--- src/rtl/truth_table_sequencer_if.sv ---
// Bus between the truth-table sequencer and its host plus the gate-level block
// it sweeps. The master side drives start/expected/dut_y; the slave is the sequencer.
interface truth_table_sequencer_if #(
   parameter int N_IN = 3
);
   localparam int TW = 2**N_IN;

   // Handshake: start is accepted only while busy is low (sequencer in IDLE).
   // busy rises the cycle after acceptance, and done pulses once at the end.
   // pass/table_out/err_count are valid from the cycle after done until the next accepted start.
   logic            start;
   logic [TW-1:0]   expected;
   logic            dut_y;
   logic [N_IN-1:0] stim;
   logic            busy;
   logic            done;
   logic            pass;
   logic [TW-1:0]   table_out;
   logic [N_IN:0]   err_count;
   logic [1:0]      state_dbg;

   modport master (
      output start, expected, dut_y,
      input  stim, busy, done, pass, table_out, err_count, state_dbg
   );

   modport slave (
      input  start, expected, dut_y,
      output stim, busy, done, pass, table_out, err_count, state_dbg
   );
endinterface

--- src/rtl/truth_table_sequencer.sv ---
// Sweeps an N_IN-input combinational block through all input codes, builds its truth table
// and compares it with a latched expected table. Optional macro: TTSEQ_STOP_ON_FAIL_EN.
module truth_table_sequencer #(
   parameter int N_IN   = 3,
   parameter int SETTLE = 1
) (
   input logic                  clk,
   input logic                  rst_n,
   truth_table_sequencer_if.slave bus
);
   localparam int TW = 2**N_IN;
   localparam int CW = $clog2(SETTLE + 1);

`ifdef TTSEQ_STOP_ON_FAIL_EN
   localparam bit STOP_ON_FAIL = 1'b1;
`else
   localparam bit STOP_ON_FAIL = 1'b0;
`endif

   typedef enum logic [1:0] {IDLE, WAIT, SAMPLE, DONE} state_t;

   state_t          state;
   logic [N_IN-1:0] idx;
   logic [N_IN-1:0] stim;
   logic [CW-1:0]   cnt;
   logic [TW-1:0]   exp_r;
   logic [TW-1:0]   table_out;
   logic [N_IN:0]   err_count;
   logic            busy;
   logic            done;
   logic            pass;
   logic            mismatch;
   logic            last_row;

   assign mismatch = (bus.dut_y != exp_r[idx]);
   assign last_row = (idx == N_IN'(TW - 1));

   always_ff @(posedge clk or negedge rst_n) begin
      if (!rst_n) begin
         state     <= IDLE;
         idx       <= '0;
         stim      <= '0;
         cnt       <= '0;
         exp_r     <= '0;
         table_out <= '0;
         err_count <= '0;
         busy      <= 1'b0;
         done      <= 1'b0;
         pass      <= 1'b0;
      end else begin
         case (state)
            IDLE: begin
               if (bus.start) begin
                  exp_r     <= bus.expected;
                  idx       <= '0;
                  stim      <= '0;
                  table_out <= '0;
                  err_count <= '0;
                  pass      <= 1'b0;
                  cnt       <= CW'(SETTLE);
                  busy      <= 1'b1;
                  state     <= WAIT;
               end
            end
            WAIT: begin
               // cnt is loaded with SETTLE, so this state lasts exactly SETTLE cycles
               if (cnt == CW'(1)) state <= SAMPLE;
               else               cnt   <= cnt - 1'b1;
            end
            SAMPLE: begin
               table_out[idx] <= bus.dut_y;
               if (mismatch) err_count <= err_count + 1'b1;
               if (last_row || (STOP_ON_FAIL && mismatch)) begin
                  done  <= 1'b1;
                  state <= DONE;
               end else begin
                  idx   <= idx + 1'b1;
                  stim  <= idx + 1'b1;
                  cnt   <= CW'(SETTLE);
                  state <= WAIT;
               end
            end
            DONE: begin
               // err_count already includes the final row's increment here
               pass  <= (err_count == '0);
               done  <= 1'b0;
               busy  <= 1'b0;
               state <= IDLE;
            end
            default: state <= IDLE;
         endcase
      end
   end

   assign bus.stim      = stim;
   assign bus.busy      = busy;
   assign bus.done      = done;
   assign bus.pass      = pass;
   assign bus.table_out = table_out;
   assign bus.err_count = err_count;
   assign bus.state_dbg = state;
endmodule

--- src/flat_wrapper.sv ---
// flat-port wrapper written by rule: the top's interface ports become plain ports
module truth_table_sequencer_flat 
#(
   parameter int N_IN   = 3,
   parameter int SETTLE = 1
)
  (clk, rst_n, bus_start, bus_expected, bus_dut_y, bus_stim, bus_busy, bus_done, bus_pass, bus_table_out, bus_err_count, bus_state_dbg);
  truth_table_sequencer_if #(.N_IN(N_IN)) bus_i ();
  input logic clk;
  input logic rst_n;
  input wire logic [$bits(bus_i.start)-1:0] bus_start;
  input wire logic [$bits(bus_i.expected)-1:0] bus_expected;
  input wire logic [$bits(bus_i.dut_y)-1:0] bus_dut_y;
  output wire logic [$bits(bus_i.stim)-1:0] bus_stim;
  output wire logic [$bits(bus_i.busy)-1:0] bus_busy;
  output wire logic [$bits(bus_i.done)-1:0] bus_done;
  output wire logic [$bits(bus_i.pass)-1:0] bus_pass;
  output wire logic [$bits(bus_i.table_out)-1:0] bus_table_out;
  output wire logic [$bits(bus_i.err_count)-1:0] bus_err_count;
  output wire logic [$bits(bus_i.state_dbg)-1:0] bus_state_dbg;
  assign bus_i.start = bus_start;
  assign bus_i.expected = bus_expected;
  assign bus_i.dut_y = bus_dut_y;
  assign bus_stim = bus_i.stim;
  assign bus_busy = bus_i.busy;
  assign bus_done = bus_i.done;
  assign bus_pass = bus_i.pass;
  assign bus_table_out = bus_i.table_out;
  assign bus_err_count = bus_i.err_count;
  assign bus_state_dbg = bus_i.state_dbg;
  truth_table_sequencer #(.N_IN(N_IN), .SETTLE(SETTLE)) u_core (.clk(clk), .rst_n(rst_n), .bus(bus_i));
endmodule
--- config.mk ---
export PLATFORM = ihp-sg13g2
export DESIGN_NAME = truth_table_sequencer_flat
export DESIGN_NICKNAME = d
export VERILOG_FILES = /design/src/rtl/truth_table_sequencer_if.sv /design/src/rtl/truth_table_sequencer.sv /design/src/flat_wrapper.sv
export SDC_FILE = /design/constraint.sdc
export NUM_CORES = 1
export LEC_CHECK = 0
export BUFFER_PORTS_ARGS = -buffer_cell sg13g2_buf_2
export CAP_MARGIN = 20
export CELL_PAD_IN_SITES_DETAIL_PLACEMENT = 1
export CELL_PAD_IN_SITES_GLOBAL_PLACEMENT = 1
export CORE_AREA = 20 20 98 101
export DETAILED_ROUTE_END_ITERATION = 10
export DIE_AREA = 0 0 118 121
export HOLD_SLACK_MARGIN = 0.02
export PLACE_DENSITY_LB_ADDON = 0.08
export REMOVE_ABC_BUFFERS = 1
export SLEW_MARGIN = 10
export SYNTH_ARGS = -nofsm -noshare
export SYNTH_HDL_FRONTEND = slang
export SYNTH_SLANG_ARGS = --single-unit
--- constraint.sdc ---
create_clock -name clk -period 2.9 [get_ports clk]
set_input_delay 0.58 -clock clk [delete_from_list [all_inputs] [get_ports clk]]
set_output_delay 0.58 -clock clk [all_outputs]
set_load 0.02 [all_outputs]
==> metrics.cfg <==
[outcome]
status = finished clean

[clock_network]
clock_sinks = 29
cts_root_buf = buf_4
clk_latency_ps = 220
path_clk_slew_ps = 40
htree_levels = 3
cts_setup_buffers = 0
cts_buffer_depth = 2
cts.repair.resized = 0
cts_tree = done
cts_buffers = 9
cts_hold_buffers = 0

[synthesis]
synth_warnings = 1
synth_common_cells = dfrbpq_1, nand2_1, o21ai_1, mux2_1
synth_area_leaders = dfrbpq_1, mux2_1, nand2_1
yosys.area.top_type = dfrbpq_1
yosysTopAreaCellShare_pct = 51.51
avgSynthCellArea_um2 = 16.82
ys_seq_elements = 29
synth_cell_type_count = 27
synth_ff_type = dfrbpq_1
netlist_instances = 164
netlist_area_um2 = 2758
yosysSeqAreaShare_pct = 51.51
yosysMostFrequentCell = dfrbpq_1

[floorplan]
die_area_um2 = 14280
rows = 20
start_util_pct = 46.91
taps = 0
die_height_um = 121
ios = 32
core-area_um2 = 5879
die_w_um = 118

[sta]
slew_viol_final = 0
fmax_mhz = 657.0
clock_skew_ps = 5.328
finalSetupTns_ps = 0
maxSlewHeadroom_pct = 86.18
worst_pin_slew_ps = 346.5
period_needed_ps = 1522
fanout_violations = 0
finalSetupViolCount = 0
finalHoldViolCount = 0
min_period_over_period_pct = 52.48
rsz0062_at_grt = no

[place]
gp_congestion = 0.4925
dp_hpwl_um = 4390
place_area_um2 = 3068
port_buffers = 31

[critical_path]
slowest_stage = xnor2_1
path_delay_family = compound AO/OA/AOI/OAI gates
worstSetupPathType = reg -> reg
critPathRequiredTime_ps = 3000
cp-start-kind = flop
cp-end-kind = flop
crit_path_max_fanout = 5
slowest_delay_ps = 260
path_cells = buf_1 -> mux2_1 -> and3_2 -> a221oi_1 -> xnor2_1 -> a21o_1 -> nand3_1
path_buf_inv = 1
crit_arrival_ps = 1620

[drt]
wl_per_cell_um = 26.80
drtIter0Drc = 26
vias = 1301
routed_wl_um = 5682
firstDrtPassIters = 4
drc_errors = 0
vias_per_cell = 6.137
antenna_left = 0

[power_and_ir_drop]
vdd_drop_max_v = 0.003463
swShare_pct = 29.37
p_per_area_nw_per_um2 = 471.9
intPower_uw = 1072
clkPwrFrac_pct = 14.2
p_switching_uw = 445.6
power_frac_comb_pct = 33.4
p_leak_uw = 0.1636
power_frac_seq_pct = 52.4

[grt]
grt_usage_pct = 5.877
grt_max_degree = 9
grt-ovfl-total = 0
grt_pass1_wl_um = 8913
grt_pass1_vias = 1433
antenna_found_initial = 0

[layout]
drive_gt1_share_pct = 21.23
design_area_um2 = 3215
final_nets = 223
n_antenna_cell = 0
nFillCells = 407
syn2layout_area_growth_pct = 16.58

[worst_hold_path]
holdCritPathClass = reg -> reg

[flow_run]
drv_cap = 0

-- layout make-up --
class / count / area [µm²] / share of cell area (%)
flip-flops and latches: 29 / 1421 / 44.19
multi-input cells: 121 / 1241 / 38.60
repair buffers: 42 / 361.1 / 11.23
clock buffers: 9 / 130.6 / 4.063
inverters: 8 / 45.36 / 1.411
clock inverters: 3 / 16.33 / 0.5079
-- path summary, 6_finish.rpt --
check / cells past startpoint / slack (ps) / from / to
max: 7 / 1380 / u_core.idx[1] / u_core.bus.err_count[3]
min: 2 / 290 / u_core.bus.done / u_core.bus.done
max reg2reg: 7 / 1380 / u_core.idx[1] / u_core.bus.err_count[3]
min reg2reg: 2 / 290 / u_core.bus.done / u_core.bus.done
max in group asynchronous: 3 / 1730 / rst_n / u_core.bus.table_out[6]
min in group asynchronous: 1 / 600 / rst_n / u_core.idx[1]
-- worst register-to-register path: cells and delay by family (launching register included) --
family | cells | stage delay [ps]
compound gates | 2 | 380
xor+xnor | 1 | 260
buf+inv | 1 | 160
flops | 1 | 220
mux | 1 | 200
simple gates | 2 | 180
-- power by group through the flow --
stage / clock, µW / sequential [µW] / combinational, µW
after floorplan: 0 / 846 / 287
after global placement: 0 / 798 / 495
after detailed placement: 0 / 803 / 511
after CTS: 222 / 797 / 514
after global routing: 239 / 810 / 558
final: 215 / 795 / 507
-- state kept, by name, indices dropped and copies added, names as in the netlist --
| register | count |
|---|---|
| u_core.cnt | 1 |
| u_core.idx | 3 |
| u_core.bus.busy | 1 |
| u_core.bus.done | 1 |
| u_core.bus.pass | 1 |
| u_core.exp_r | 8 |
| u_core.bus.err_count | 4 |
| u_core.bus.table_out | 8 |
| u_core.bus.state_dbg | 2 |
-- cell families after synthesis --
group	synth area share [%]
compound gates	12.69
xor+xnor	0.5263
buf+inv	3.487
flops	51.51
mux	9.869
simple gates	21.91
-- cell usage in the layout, fill, tap and decap left out, types with 2 or more instances in the layout --
master     n
buf_2     31
buf_4      9
o21ai_1   16
mux2_1    15
nor3_1     3
nand3_1    9
or3_1      2
nor2_1    13
nor2b_1    2
buf_1     11
inv_1     10
and2_1     3
and3_2     2
a21o_1     4
nand2b_2   2
a22oi_1    2
nand2_1   22
nand2b_1   6
a21oi_1   13
dfrbpq_1  29
-- per-stage QoR --
stage / hold slack, ps / util [%] / power (µW) / worst slack (ps) / std cells
5_1_grt: 319.0 / 54.69 / 1608 / 1265 / 212
3_5_place_dp: 282.1 / 52.19 / 1314 / 1406 / 200
4_1_cts: 296.9 / 54.69 / 1532 / 1384 / 212
2_1_floorplan: 276.5 / - / 1132 / 1521 / 158
3_3_place_gp: 271.2 / 52.19 / 1294 / 1456 / 200
6_report: 290.7 / 54.69 / 1517 / 1378 / 212
-- layer usage --
layer	up-vias	wire length [µm]	global-route usage [%]
Metal1	683	-	-
Metal2	612	3050	14.73
Metal3	6	2597	9.507
Metal4	0	34	0
Metal5	-	0	0
Power figures use the tool's default switching activity.
